File: src/rtl/counter_cmd_pkg.sv
`default_nettype none
// +----------------------------------------------------------------------------+
// | counter_cmd_pkg : command/state encodings and idle-drive levels            |
// | Rev 1.0                                                                    |
// +----------------------------------------------------------------------------+
package counter_cmd_pkg;

   typedef enum logic [1:0] {
      OP_LOAD = 2'b00,
      OP_UP   = 2'b01,
      OP_DOWN = 2'b10,
      OP_HOLD = 2'b11
   } op_e;

   typedef enum logic [1:0] {
      ST_IDLE  = 2'd0,
      ST_EXEC  = 2'd1,
      ST_DRAIN = 2'd2
   } state_e;

   localparam logic IDLE_LD_CNT    = 1'b1;
   localparam logic IDLE_UPDN_CNT  = 1'b1;
   localparam logic IDLE_COUNT_ENB = 1'b0;

endpackage
`default_nettype wire

File: src/rtl/counter_ref_model.sv
`default_nettype none
// +----------------------------------------------------------------------------+
// | counter_ref_model : shadow of the up/down load counter plus comparator     |
// | Rev 1.0                                                                    |
// +----------------------------------------------------------------------------+
module counter_ref_model #(
   parameter int WIDTH = 16,
   parameter int ERR_W = 8
) (
   input  logic             clk,
   input  logic             rst,
   input  logic             ld_cnt,
   input  logic             updn_cnt,
   input  logic             count_enb,
   input  logic [WIDTH-1:0] data_in,
   input  logic [WIDTH-1:0] data_out,
   output logic             mismatch,
   output logic [ERR_W-1:0] err_cnt,
   output logic [WIDTH-1:0] exp_value
);

   localparam logic [ERR_W-1:0] ERR_MAX = {ERR_W{1'b1}};

   logic [WIDTH-1:0] exp_q, exp_d;
   logic             arm_q, arm_d;
   logic             mismatch_q, mismatch_d;
   logic [ERR_W-1:0] err_q, err_d;

   always_comb begin
      exp_d = exp_q;
      if (!ld_cnt) begin
         exp_d = data_in;
      end else if (count_enb) begin
         exp_d = updn_cnt ? exp_q + 1'b1 : exp_q - 1'b1;
      end
      arm_d = 1'b1;
      // exp_q already reflects the drive applied one edge earlier, like data_out
      mismatch_d = arm_q && (data_out != exp_q);
      err_d      = err_q;
      if (mismatch_d && (err_q != ERR_MAX)) begin
         err_d = err_q + 1'b1;
      end
   end

   always_ff @(posedge clk or posedge rst) begin
      if (rst) begin
         exp_q      <= '0;
         arm_q      <= 1'b0;
         mismatch_q <= 1'b0;
         err_q      <= '0;
      end else begin
         exp_q      <= exp_d;
         arm_q      <= arm_d;
         mismatch_q <= mismatch_d;
         err_q      <= err_d;
      end
   end

   assign exp_value = exp_q;
   assign mismatch  = mismatch_q;
   assign err_cnt   = err_q;

endmodule
`default_nettype wire

File: src/rtl/counter_cmd_driver.sv
`default_nettype none
// +----------------------------------------------------------------------------+
// | counter_cmd_driver : valid/ready command initiator for up/down counter     |
// | Rev 1.0                                                                    |
// +----------------------------------------------------------------------------+
module counter_cmd_driver
   import counter_cmd_pkg::*;
#(
   parameter int WIDTH = 16,
   parameter int ERR_W = 8
) (
   input  logic             clk,
   input  logic             rst,
   input  logic             cmd_valid,
   output logic             cmd_ready,
   input  logic [1:0]       cmd_op,
   input  logic [WIDTH-1:0] cmd_arg,
   output logic             ld_cnt,
   output logic             updn_cnt,
   output logic             count_enb,
   output logic [WIDTH-1:0] data_in,
   input  logic [WIDTH-1:0] data_out,
   output logic             busy,
   output logic             mismatch,
   output logic [ERR_W-1:0] err_cnt,
   output logic [WIDTH-1:0] exp_value
);

   localparam logic [WIDTH-1:0] REM_ONE = WIDTH'(1);

   state_e           state_q, state_d;
   op_e              op_q, op_d;
   logic [WIDTH-1:0] arg_q, arg_d;
   logic [WIDTH-1:0] rem_q, rem_d;
   logic             cmd_ready_q, cmd_ready_d;
   logic             busy_q, busy_d;
   logic             ld_cnt_q, ld_cnt_d;
   logic             updn_cnt_q, updn_cnt_d;
   logic             count_enb_q, count_enb_d;
   logic [WIDTH-1:0] data_in_q, data_in_d;
   logic             accept;

   assign accept = cmd_valid && cmd_ready_q;

   always_ff @(posedge clk or posedge rst) begin
      if (rst) begin
         state_q     <= ST_IDLE;
         op_q        <= OP_LOAD;
         arg_q       <= '0;
         rem_q       <= '0;
         cmd_ready_q <= 1'b1;
         busy_q      <= 1'b0;
         ld_cnt_q    <= IDLE_LD_CNT;
         updn_cnt_q  <= IDLE_UPDN_CNT;
         count_enb_q <= IDLE_COUNT_ENB;
         data_in_q   <= '0;
      end else begin
         state_q     <= state_d;
         op_q        <= op_d;
         arg_q       <= arg_d;
         rem_q       <= rem_d;
         cmd_ready_q <= cmd_ready_d;
         busy_q      <= busy_d;
         ld_cnt_q    <= ld_cnt_d;
         updn_cnt_q  <= updn_cnt_d;
         count_enb_q <= count_enb_d;
         data_in_q   <= data_in_d;
      end
   end

   always_comb begin
      state_d = state_q;
      op_d    = op_q;
      arg_d   = arg_q;
      rem_d   = rem_q;
      case (state_q)
         ST_IDLE: begin
            if (accept) begin
               state_d = ST_EXEC;
               op_d    = op_e'(cmd_op);
               arg_d   = cmd_arg;
               // LOAD and zero-length commands occupy exactly one EXEC cycle
               rem_d   = ((op_e'(cmd_op) == OP_LOAD) || (cmd_arg == '0)) ? REM_ONE : cmd_arg;
            end
         end
         ST_EXEC: begin
            if (rem_q == REM_ONE) begin
               state_d = ST_DRAIN;
            end else begin
               rem_d = rem_q - 1'b1;
            end
         end
         ST_DRAIN: state_d = ST_IDLE;
         default:  state_d = ST_IDLE;
      endcase
   end

   // Drive for the coming cycle is decoded from the next state so pins align with EXEC
   always_comb begin
      ld_cnt_d    = IDLE_LD_CNT;
      updn_cnt_d  = IDLE_UPDN_CNT;
      count_enb_d = IDLE_COUNT_ENB;
      data_in_d   = '0;
      cmd_ready_d = (state_d == ST_IDLE);
      busy_d      = (state_d != ST_IDLE);
      if (state_d == ST_EXEC) begin
         case (op_d)
            OP_LOAD: begin
               ld_cnt_d  = 1'b0;
               data_in_d = arg_d;
            end
            OP_UP, OP_DOWN: begin
               if (arg_d != '0) begin
                  count_enb_d = 1'b1;
                  updn_cnt_d  = (op_d == OP_UP);
               end
            end
            default: ;
         endcase
      end
   end

   assign cmd_ready = cmd_ready_q;
   assign busy      = busy_q;
   assign ld_cnt    = ld_cnt_q;
   assign updn_cnt  = updn_cnt_q;
   assign count_enb = count_enb_q;
   assign data_in   = data_in_q;

   counter_ref_model #(
      .WIDTH (WIDTH),
      .ERR_W (ERR_W)
   ) u_ref (
      .clk       (clk),
      .rst       (rst),
      .ld_cnt    (ld_cnt_q),
      .updn_cnt  (updn_cnt_q),
      .count_enb (count_enb_q),
      .data_in   (data_in_q),
      .data_out  (data_out),
      .mismatch  (mismatch),
      .err_cnt   (err_cnt),
      .exp_value (exp_value)
   );

endmodule
`default_nettype wire

File: config.mk
export PLATFORM = asap7
export DESIGN_NAME = counter_cmd_driver
export DESIGN_NICKNAME = d
export VERILOG_FILES = /design/src/rtl/counter_cmd_pkg.sv /design/src/rtl/counter_ref_model.sv /design/src/rtl/counter_cmd_driver.sv
export SDC_FILE = /design/constraint.sdc
export NUM_CORES = 1
export LEC_CHECK = 0
export ABC_AREA = 1
export BUFFER_PORTS_ARGS = -buffer_cell BUFx2_ASAP7_75t_R
export CORE_UTILIZATION = 30
export CORNER = BC
export CTS_CLUSTER_SIZE = 20
export DETAILED_ROUTE_END_ITERATION = 16
export GPL_ROUTABILITY_DRIVEN = 0
export HOLD_SLACK_MARGIN = 5.0
export PLACE_DENSITY = 0.53
export SYNTH_ARGS = -nofsm -noshare
export SYNTH_HDL_FRONTEND = slang
export SYNTH_SLANG_ARGS = --single-unit
File: constraint.sdc
# times in ps, capacitances in fF
create_clock -name clk -period 370 [get_ports clk]
set_input_delay 74 -clock clk [delete_from_list [all_inputs] [get_ports clk]]
set_output_delay 74 -clock clk [all_outputs]
set_load 10 [all_outputs]
==> impl_metrics.tcl, run 1 <==
set metrics [dict create \
    drt_wl_total_um 1800 \
    fp.dieW_um 19.1 \
    ys_seq_elements 83 \
    clk_latency_ps 50 \
    timing.critical_path.mode_cell "OAI21x1" \
    yosysUniqueCellTypes 33 \
    cts_made_buffers 9 \
    worst_pin_slew_ps 124 \
    synth_area_per_cell_um2 0.132 \
    grt_use_total_pct 6.22 \
    crit_arrival_ps 325 \
    cp_cell_sequence "INVx3 -> NOR2x2 -> INVx2 -> NAND2x2 -> OAI21x1 -> BUFx3 -> AOI21x1 -> INVx1 -> OAI21x1" \
    port_buffers 82 \
    pwr-share-clk_pct 10.0 \
    clk_pin_slew_worst_paths_ps 21 \
    drc_errors 0 \
    clkSinkCount 83 \
    slew_viol_final 0 \
    cts_tree "built" \
    cpPeakStageDelay_ps 47 \
    ir_drop_uv 4190 \
    maxSlewHeadroom_pct 61.1 \
    critPathKind "reg -> reg" \
    crit_buf_inv 4 \
    fillCellCount 1543 \
    fp.dieH_um 19.1 \
    p_switching_w 0.00114 \
    max-cap-violations 0 \
    hold_viol_final 0 \
    io_pins 83 \
    syn_inst 663 \
    setup_viol_count_final 0 \
    vias 5815 \
    fin_setup_tns_ps 0 \
    final.min_clock_period_ps 289 \
    drtAntennaViolNets 0 \
    period_share_pct 78.2 \
    slowest_stage "DFFASRHQNx1" \
    crit_path_start_kind "flop" \
    htreeDepth 3 \
    grt_pass1_wl_um 2870 \
    diodes 0 \
    cp_max_fo 25 \
    comb_power_share_pct 63.2 \
    pwr-share-seq_pct 26.7 \
    ctsResizeCount 0 \
    grt_pass1_vias 5439 \
    status "finished clean" \
    max_freq_ghz 3.45 \
    grt_max_degree 36 \
    leakage_nw 51.0 \
    drtIter0Drc 89 \
    fin_skew_ps 4.13 \
    dp_hpwl_um 1450 \
    layout-drive-gt1-share_pct 26.3 \
    internal_power_w 0.00120 \
    drt-wirelength-per-cell_um 1.89 \
    first_pass_iters 4 \
    num_rows 62 \
    post-cts-setup-buffers 0 \
    ys_seq_area_share_pct 36.0 \
    p_sw_share_pct 48.7 \
    regArea_um2 31.5 \
    crit_family "buffers and inverters" \
    drt-vias-per-instance 6.11 \
    rsz0062_at_grt "false" \
    dieArea_um2 364 \
    grt_overflow 0 \
    floorplan.initialDensity_pct 30.7 \
    power_w 0.00234 \
    endpoint_kind "flop" \
    required_ps 405 \
    fin_nets 861 \
    syn_area_um2 87.4 \
    hold_buffers 0 \
    syn_to_final_growth_pct 15.4 \
    multiInputGateArea_um2 48.1 \
    ys_warn_count 1 \
    hold_class "reg -> reg" \
    power_density_nw_per_um2 23200 \
    cts_buffer_depth 2 \
    core_area_um2 285 \
    cts-root-buf "BUFx4" \
]
[worst paths after layout]
kind / start / end / slack, ps / cells after the start
max in group asynchronous: rst / rem_q[6] / 237 / 3
min: rem_q[14] / rem_q[14] / 39 / 1
min in group asynchronous: rst / data_in[1] / 50 / 2
max: state_q[1] / rem_q[9] / 81 / 9
min reg2reg: rem_q[14] / rem_q[14] / 39 / 1
max reg2reg: state_q[1] / rem_q[9] / 81 / 9
[state kept, by name, summed over array words and instances, names as in the netlist, 2 cells and up]
register,flops
data_in,16
arg_q,16
u_ref.err_cnt,8
u_ref.exp_value,16
state_q,2
op_q,2
rem_q,16
[synth_stat cells]
cell / count / area share, %
NOR3x1: 4 / 0.73
AO21x1: 40 / 4.0
AND3x1: 14 / 1.4
TIEHIx1: 1 / 0.050
AND2x4: 1 / 0.17
OR4x1: 5 / 0.58
BUFx2: 15 / 1.3
XOR2x2: 30 / 5.5
AO22x1: 6 / 0.90
OR3x1: 1 / 0.10
FAx1: 1 / 0.23
AO221x1: 3 / 0.50
BUFx12f: 2 / 0.60
BUFx6f: 3 / 0.50
AND4x1: 3 / 0.35
AO21x2: 1 / 0.12
NAND2x1: 65 / 6.5
AOI22x1: 7 / 1.2
NAND3x1: 14 / 2.6
OA21x2: 14 / 1.6
NOR2x1: 75 / 7.5
XNOR2x2: 25 / 4.6
INVx2: 6 / 0.40
BUFx3: 3 / 0.30
AOI21x1: 38 / 5.1
OR2x2: 1 / 0.10
DFFASRHQNx1: 83 / 36
INVx3: 1 / 0.083
INVx1: 117 / 5.9
AND2x2: 16 / 1.6
NOR2x2: 14 / 2.3
NAND2x2: 3 / 0.50
OAI21x1: 51 / 6.8
[placed cells by master (no fill, tap or decap), types with 3 or more instances in the layout]
cell type	instances
AND4x1	3
AO21x1	40
XNOR2x2	25
NAND3x1	14
AOI22x1	7
DFFASRHQNx1	83
AO221x1	3
NAND2x2	3
AND2x2	16
INVx2	7
BUFx4	9
AO22x1	6
NAND2x1	65
NOR2x1	75
BUFx2	82
OR4x1	5
NOR3x1	4
NOR2x2	14
OAI21x1	51
OA21x2	14
BUFx3	6
INVx1	116
XOR2x2	30
AND3x1	14
TIEHIx1	84
AOI21x1	38
[power by group through the flow]
stage	logic, W	registers, W	clock network [W]
6_report	0.00148	0.000626	0.000235
4_1_cts	0.00149	0.000629	0.000240
2_1_floorplan	0.00138	0.000590	0
5_1_grt	0.00155	0.000638	0.000250
3_3_place_gp	0.00149	0.000639	0
3_5_place_dp	0.00149	0.000638	0
[routing by layer]
| metal | wire length, µm | global-route usage [%] |
|---|---|---|
| M2 | 764 | 14.7 |
| M3 | 904 | 12.6 |
| M4 | 100 | 1.74 |
| M5 | 34 | 1.12 |
| M6 | 0 | 0 |
| M7 | 0 | 0 |
[per-stage QoR]
step | hold WS, ps | worst slack [ps] | utilization (%) | cell area (µm²) | instances
after floorplan | 37.0 | 75.9 | - | 91.1 | 746
after global placement | 38.9 | 87.3 | 34.8 | 99.0 | 936
after detailed placement | 38.9 | 84.4 | 34.8 | 99.0 | 936
after CTS | 39.0 | 79.1 | 35.4 | 101 | 952
after global routing | 40.7 | 67.6 | 35.4 | 101 | 952
final | 39.2 | 80.5 | 35.4 | 101 | 952
[layout make-up]
class	count	share of cell area (%)
Sequential cell	83	31.2
Tie cell	84	3.64
Tap cell	124	3.58
Clock inverter	4	0.361
Inverter	124	5.51
Timing Repair Buffer	89	6.59
Multi-Input combinational cell	432	47.6
Clock buffer	12	1.49
[logic make-up after synthesis]
family,after synthesis,share of synthesized area (%)
AOI/OAI and AO/OA,160,20.2
DFF,83,36.0
other,1,0.0500
adders and majority gates,1,0.233
and+or+nand+nor,216,24.4
xor gates and xnor gates,55,10.1
buffers and inverters,147,8.99
Note: power is estimated with default switching activity, not from simulation.
==> run 2, diff against run 1 <==
--- a/config.mk
+++ b/config.mk
@@ -5,7 +5,7 @@
 export SDC_FILE = /design/constraint.sdc
 export NUM_CORES = 1
 export LEC_CHECK = 0
-export ABC_AREA = 1
+export ABC_AREA = 0
 export BUFFER_PORTS_ARGS = -buffer_cell BUFx2_ASAP7_75t_R
 export CORE_UTILIZATION = 30
 export CORNER = BC
@@ -13,7 +13,7 @@
 export DETAILED_ROUTE_END_ITERATION = 16
 export GPL_ROUTABILITY_DRIVEN = 0
 export HOLD_SLACK_MARGIN = 5.0
-export PLACE_DENSITY = 0.53
+export PLACE_DENSITY = 0.55
 export SYNTH_ARGS = -nofsm -noshare
 export SYNTH_HDL_FRONTEND = slang
 export SYNTH_SLANG_ARGS = --single-unit
==> constraint.sdc (replaced) <==
# times in ps, capacitances in fF
create_clock -name clk -period 250 [get_ports clk]
set_input_delay 50 -clock clk [delete_from_list [all_inputs] [get_ports clk]]
set_output_delay 50 -clock clk [all_outputs]
set_load 10 [all_outputs]
==> run 2 against run 1 <==
Non-clock buffer count grew 37. Die area shrank 11%. Combinational power grew 17%. Cell area shrank 8.7%. Wire length grew 0.39%. Sequential power grew 43%. Clock power grew 20%.
==> impl_metrics.tcl, run 2 <==
set metrics [dict create \
    status "finished clean" \
    crit_arrival_ps 284 \
    dp_hpwl_um 1420 \
    fin_nets 758 \
    cp_max_fo 10 \
    final_area_um2 92.1 \
    fillCellCount 1221 \
    grt_pass1_wl_um 2860 \
    layout_setup_ws_ps 11.7 \
    synth_async_sr_flop_share_pct 100 \
    cts_tree "built" \
    grt_use_total_pct 6.86 \
    ctsResizeCount 0 \
    ff2ff_setup_slack_ps 12 \
    port_buffers 82 \
    yosysUniqueCellTypes 40 \
    fp.dieW_um 18.0 \
    clkSinkCount 83 \
    drtIter0Drc 158 \
    vias 5780 \
    endpoint_kind "flop" \
    grtUsagem2_pct 15.5 \
    ys_seq_elements 83 \
    hold_viol_final 0 \
    final.min_clock_period_ps 238 \
    p_switching_w 0.00134 \
    setup_viol_count_final 0 \
    clk_latency_ps 49 \
    post-place-ws_ps 3.42 \
    drt-vias-per-instance 6.88 \
    critPathKind "reg -> reg" \
    dieArea_um2 323 \
    ir_drop_uv 10400 \
    cp-startpoint "rem_q[6]" \
    drt_wl_total_um 1810 \
    syn_to_final_growth_pct 20.1 \
    yosys-top-cells-count "83 x DFFASRHQNx1, 70 x INVx1, 47 x AO21x1" \
    ys_warn_count 1 \
    slowest_stage "DFFASRHQNx1" \
    final_cell_mix "84 x TIEHIx1, 84 x BUFx2, 83 x DFFASRHQNx1, 69 x INVx1, 47 x AO21x1" \
    grt.busiest_layer "M2" \
    max-cap-violations 0 \
    period_share_pct 95.3 \
    power_w 0.00290 \
    synth_area_leaders "DFFASRHQNx1 41%, XNOR2x2 6.5%, AO21x1 5.4%" \
    htreeDepth 3 \
    required_ps 295 \
    grt_overflow 0 \
    ys_seq_area_share_pct 41.1 \
    p_sw_share_pct 46.3 \
    pwr-share-seq_pct 30.8 \
    power_density_nw_per_um2 31500 \
    slew_viol_final 0 \
    hold_class "in -> async" \
    rr_worst_depth 8 \
    cts-root-buf "BUFx4" \
    first_pass_iters 4 \
    syn_inst 540 \
    max_freq_ghz 4.20 \
    m3_usage_pct 14.4 \
    layout-drive-gt1-share_pct 32.7 \
    num_rows 58 \
    cts_made_buffers 9 \
    multiInputGateArea_um2 38.8 \
    cp_cell_sequence "AND4x1 -> AND5x1 -> AND4x2 -> OR2x2 -> BUFx3 -> NOR3x2 -> BUFx6f -> AND2x4" \
    rsz0062_at_grt "false" \
    comb_power_share_pct 59.6 \
    pwr-share-clk_pct 9.7 \
    grt_max_degree 27 \
    grt_pass1_vias 5480 \
    post-cts-setup-buffers 2 \
    diodes 0 \
    synth_area_per_cell_um2 0.142 \
    worst_pin_slew_ps 87.6 \
    yosysMostFrequentCell "DFFASRHQNx1" \
    postPlaceCellArea_um2 90.4 \
    crit_path_end "data_in[9]" \
    io_pins 83 \
    timing.rr.end "data_in[9]" \
    drtAntennaViolNets 0 \
    regArea_um2 31.5 \
    maxSlewHeadroom_pct 72.6 \
    synth_flop_cell "DFFASRHQNx1" \
    core_area_um2 249 \
    syn_area_um2 76.6 \
    timing.rr.start "rem_q[6]" \
    cpPeakStageDelay_ps 50 \
    internal_power_w 0.00156 \
    grt_use_m4_pct 2.45 \
    hold_buffers 0 \
    fin_setup_tns_ps 0 \
    holdWs_ps 17.0 \
    drt-wirelength-per-cell_um 2.15 \
    synth_top_area_cell "DFFASRHQNx1" \
    leakage_nw 48.6 \
    cts_buffer_depth 2 \
    clk_pin_slew_worst_paths_ps 19 \
    crit_path_start_kind "flop" \
    fin_skew_ps 3.12 \
    floorplan.initialDensity_pct 30.7 \
    yosysTopAreaCellShare_pct 41.1 \
    drc_errors 0 \
    fp.dieH_um 18.0 \
]
run 2: cell count changes in the layout (fill, tap and decap cells not counted), moves of 12 or more:
cell     before  now
OAI21x1      51   18
NAND2x1      65   22
OR3x1         1   13
NOR2x1       75   19
NOR2x2       14    0
XOR2x2       30    2
AND4x1        3   24
BUFx3         6   38
INVx1       116   69
OR4x1         5   23
AOI21x1      38   18
run 2: through the flow:
step | util [%] | std cells
floorplan | - | 623
global placement | 36.2 | 823
global route | 36.9 | 840
CTS | 36.9 | 840
finish | 36.9 | 840
detailed placement | 36.2 | 823
run 2: worst min-delay path by stage:
stage / startpoint / endpoint / slack, ps / depth (start not counted)
2_1_floorplan: data_in[1] / u_ref.exp_value[1] / 38 / 1
3_3_place_gp: u_ref.err_cnt[7] / u_ref.err_cnt[7] / 42 / 1
3_5_place_dp: u_ref.err_cnt[7] / u_ref.err_cnt[7] / 43 / 1
4_1_cts: cmd_arg[10] / rem_q[10] / 16 / 3
5_1_grt: rst / arg_q[13] / 15 / 2
6_report: rst / arg_q[13] / 17 / 2
run 2: cell families after synthesis:
family	share of synthesized area (%)
DFF	41.1
AOI/OAI and AO/OA	20.9
buffers and inverters	8.31
xor gates and xnor gates	6.91
adders and majority gates	0.266
and+or+nand+nor	22.5
other	0.0571
run 2: routing by layer:
layer	routed length, µm	vias up
M1	-	2151
M2	690	3242
M3	923	354
M4	169	33
M5	26	0
M6	0	0
M7	0	-
run 2: worst max-delay path, delay by kind of cell (launching register included):
kind	cells	cell delay, ps
simple gates	6	138
buf+inv	2	44
flops	1	50
run 2: power by group through the flow:
stage | Clock, W | Sequential, W | Combinational (W)
2_1_floorplan | 0 | 0.000872 | 0.00146
3_3_place_gp | 0 | 0.000906 | 0.00171
3_5_place_dp | 0 | 0.000908 | 0.00172
4_1_cts | 0.000290 | 0.000895 | 0.00173
5_1_grt | 0.000304 | 0.000906 | 0.00179
6_report | 0.000281 | 0.000893 | 0.00173
run 2: final cells by class:
| class | instances | area share, % |
|---|---|---|
| inverter | 72 | 3.50 |
| tap | 116 | 3.67 |
| timing repair buffer | 126 | 11.1 |
| clock inverter | 4 | 0.364 |
| tie | 84 | 3.99 |
| clock buffer | 11 | 1.16 |
| multi-input combinational | 344 | 42.1 |
| sequential | 83 | 34.2 |
==> run 3, diff against run 2 <==
--- a/config.mk
+++ b/config.mk
@@ -13,7 +13,6 @@
 export DETAILED_ROUTE_END_ITERATION = 16
 export GPL_ROUTABILITY_DRIVEN = 0
 export HOLD_SLACK_MARGIN = 5.0
-export PLACE_DENSITY = 0.55
 export SYNTH_ARGS = -nofsm -noshare
 export SYNTH_HDL_FRONTEND = slang
 export SYNTH_SLANG_ARGS = --single-unit
==> run 3 against run 2 <==
Clock power up 22%. Sequential share of layout area down 0.13 points. Worst hold slack worse by 6.7 ps. Clock skew up 1.5 ps. Power up 1.7%. Die area unchanged. Critical path type unchanged.
==> impl_metrics.tcl, run 3 (same netlist as run 2, synthesis figures left out) <==
set metrics [dict create \
    cts_buffer_depth 2 \
    drtIter0Drc 150 \
    drc_errors 0 \
    clk_pin_slew_worst_paths_ps 22 \
    drt_wl_total_um 1740 \
    period_share_pct 96.2 \
    final_cell_mix "84 x TIEHIx1, 83 x DFFASRHQNx1, 82 x BUFx2, 69 x INVx1, 47 x AO21x1" \
    power_w 0.00295 \
    num_rows 58 \
    fp.dieH_um 18.0 \
    setup_viol_count_final 0 \
    final.min_clock_period_ps 241 \
    cts-root-buf "BUFx4" \
    timing.rr.start "rem_q[10]" \
    hold_class "in -> async" \
    clkSinkCount 83 \
    cp_max_fo 27 \
    cts_tree "built" \
    ctsResizeCount 0 \
    max-cap-violations 0 \
    diodes 0 \
    crit_path_start_kind "flop" \
    drtAntennaViolNets 0 \
    core_area_um2 249 \
    crit_family "simple AND/OR/NAND/NOR gates" \
    htreeDepth 3 \
    hold_viol_final 0 \
    hold_buffers 0 \
    cp_cell_sequence "AND4x1 -> AND5x1 -> AND4x2 -> OR2x2 -> INVx4 -> AO21x1 -> OAI21x1" \
    max_freq_ghz 4.16 \
    layout-drive-gt1-share_pct 32.6 \
    drt-vias-per-instance 6.79 \
    ir_drop_uv 9960 \
    critPathKind "reg -> reg" \
    clk_latency_ps 50 \
    io_pins 83 \
    leakage_nw 48.5 \
    first_pass_iters 4 \
    port_buffers 82 \
    crit_arrival_ps 278 \
    floorplan.initialDensity_pct 30.7 \
    worst_pin_slew_ps 66.2 \
    cp-startpoint "rem_q[10]" \
    slowest_stage "DFFASRHQNx1" \
    status "finished clean" \
    grt_pass1_vias 5141 \
    rsz0062_at_grt "false" \
    post-place-ws_ps 2.72 \
    syn_to_final_growth_pct 20.6 \
    fillCellCount 1297 \
    crit_buf_inv 1 \
    post-cts-setup-buffers 0 \
    holdWs_ps 10.2 \
    endpoint_kind "flop" \
    layout_setup_ws_ps 9.40 \
    fin_nets 756 \
    required_ps 288 \
    cts_made_buffers 9 \
    layout_commonest_cell "TIEHIx1" \
    slew_viol_final 0 \
    grt_use_total_pct 6.58 \
    vias 5694 \
    cpPeakStageDelay_ps 53 \
    grt_pass1_wl_um 2720 \
    postPlaceCellArea_um2 90.4 \
    power_density_nw_per_um2 31900 \
    maxSlewHeadroom_pct 79.3 \
    fin_skew_ps 4.64 \
    drt-wirelength-per-cell_um 2.08 \
    grt_max_degree 28 \
    dieArea_um2 323 \
    grt_overflow 0 \
    final_area_um2 92.4 \
    fp.dieW_um 18.0 \
    dp_hpwl_um 1350 \
]
[run 3: changes by cell type in the layout (fill, tap and decap cells not counted), sizes merged]
cell     change
BUF          -2
CKINVDC      +1
[run 3: path summary, 6_finish.rpt]
check,endpoint,slack [ps],depth (start not counted)
max in group asynchronous,cmd_ready,182,3
min,data_in[9],10,2
min in group clk,rem_q[10],14,3
max,rem_q[3],9,7
max reg2reg,rem_q[3],9,7
min reg2reg,u_ref.exp_value[1],43,1
[run 3: final cells by class]
cell class / count / area, µm² / area share (%)
repair buffers: 124 / 9.89 / 10.7
clock inverters: 5 / 0.700 / 0.757
flip-flops and latches: 83 / 31.5 / 34.0
tie cells: 84 / 3.67 / 3.97
inverters: 72 / 3.24 / 3.50
well taps: 116 / 3.38 / 3.66
clock buffers: 11 / 1.33 / 1.44
multi-input cells: 344 / 38.8 / 41.9
[run 3: per-stage QoR]
step           utilization (%)  cells  setup TNS (ps)
4_1_cts                   37.0    839               0
6_report                  37.1    839               0
2_1_floorplan                -    623           -92.1
3_3_place_gp              36.2    823               0
5_1_grt                   37.1    839               0
3_5_place_dp              36.2    823               0
[run 3: worst register-to-register path, stage delays in order, from the launching register on]
cell         delay, ps
DFFASRHQNx1         53
AND4x1              31
AND5x1              33
AND4x2              28
OR2x2               23
INVx4               23
AO21x1              33
OAI21x1              6
[run 3: power breakdown]
| group | internal, W | total (W) | switching, W |
|---|---|---|---|
| logic | 0.000730 | 0.00171 | 0.000981 |
| registers | 0.000716 | 0.000896 | 0.000180 |
| clock network | 0.000147 | 0.000343 | 0.000196 |
| total | 0.00159 | 0.00295 | 0.00136 |
[run 3: metal layers]
metal,routed length (µm),global-route usage [%],up-vias
M7,0,0,-
M1,-,-,2148
M5,27,1.26,0
M6,0,0,0
M4,191,2.19,34
M3,835,12.8,327
M2,687,16.0,3185
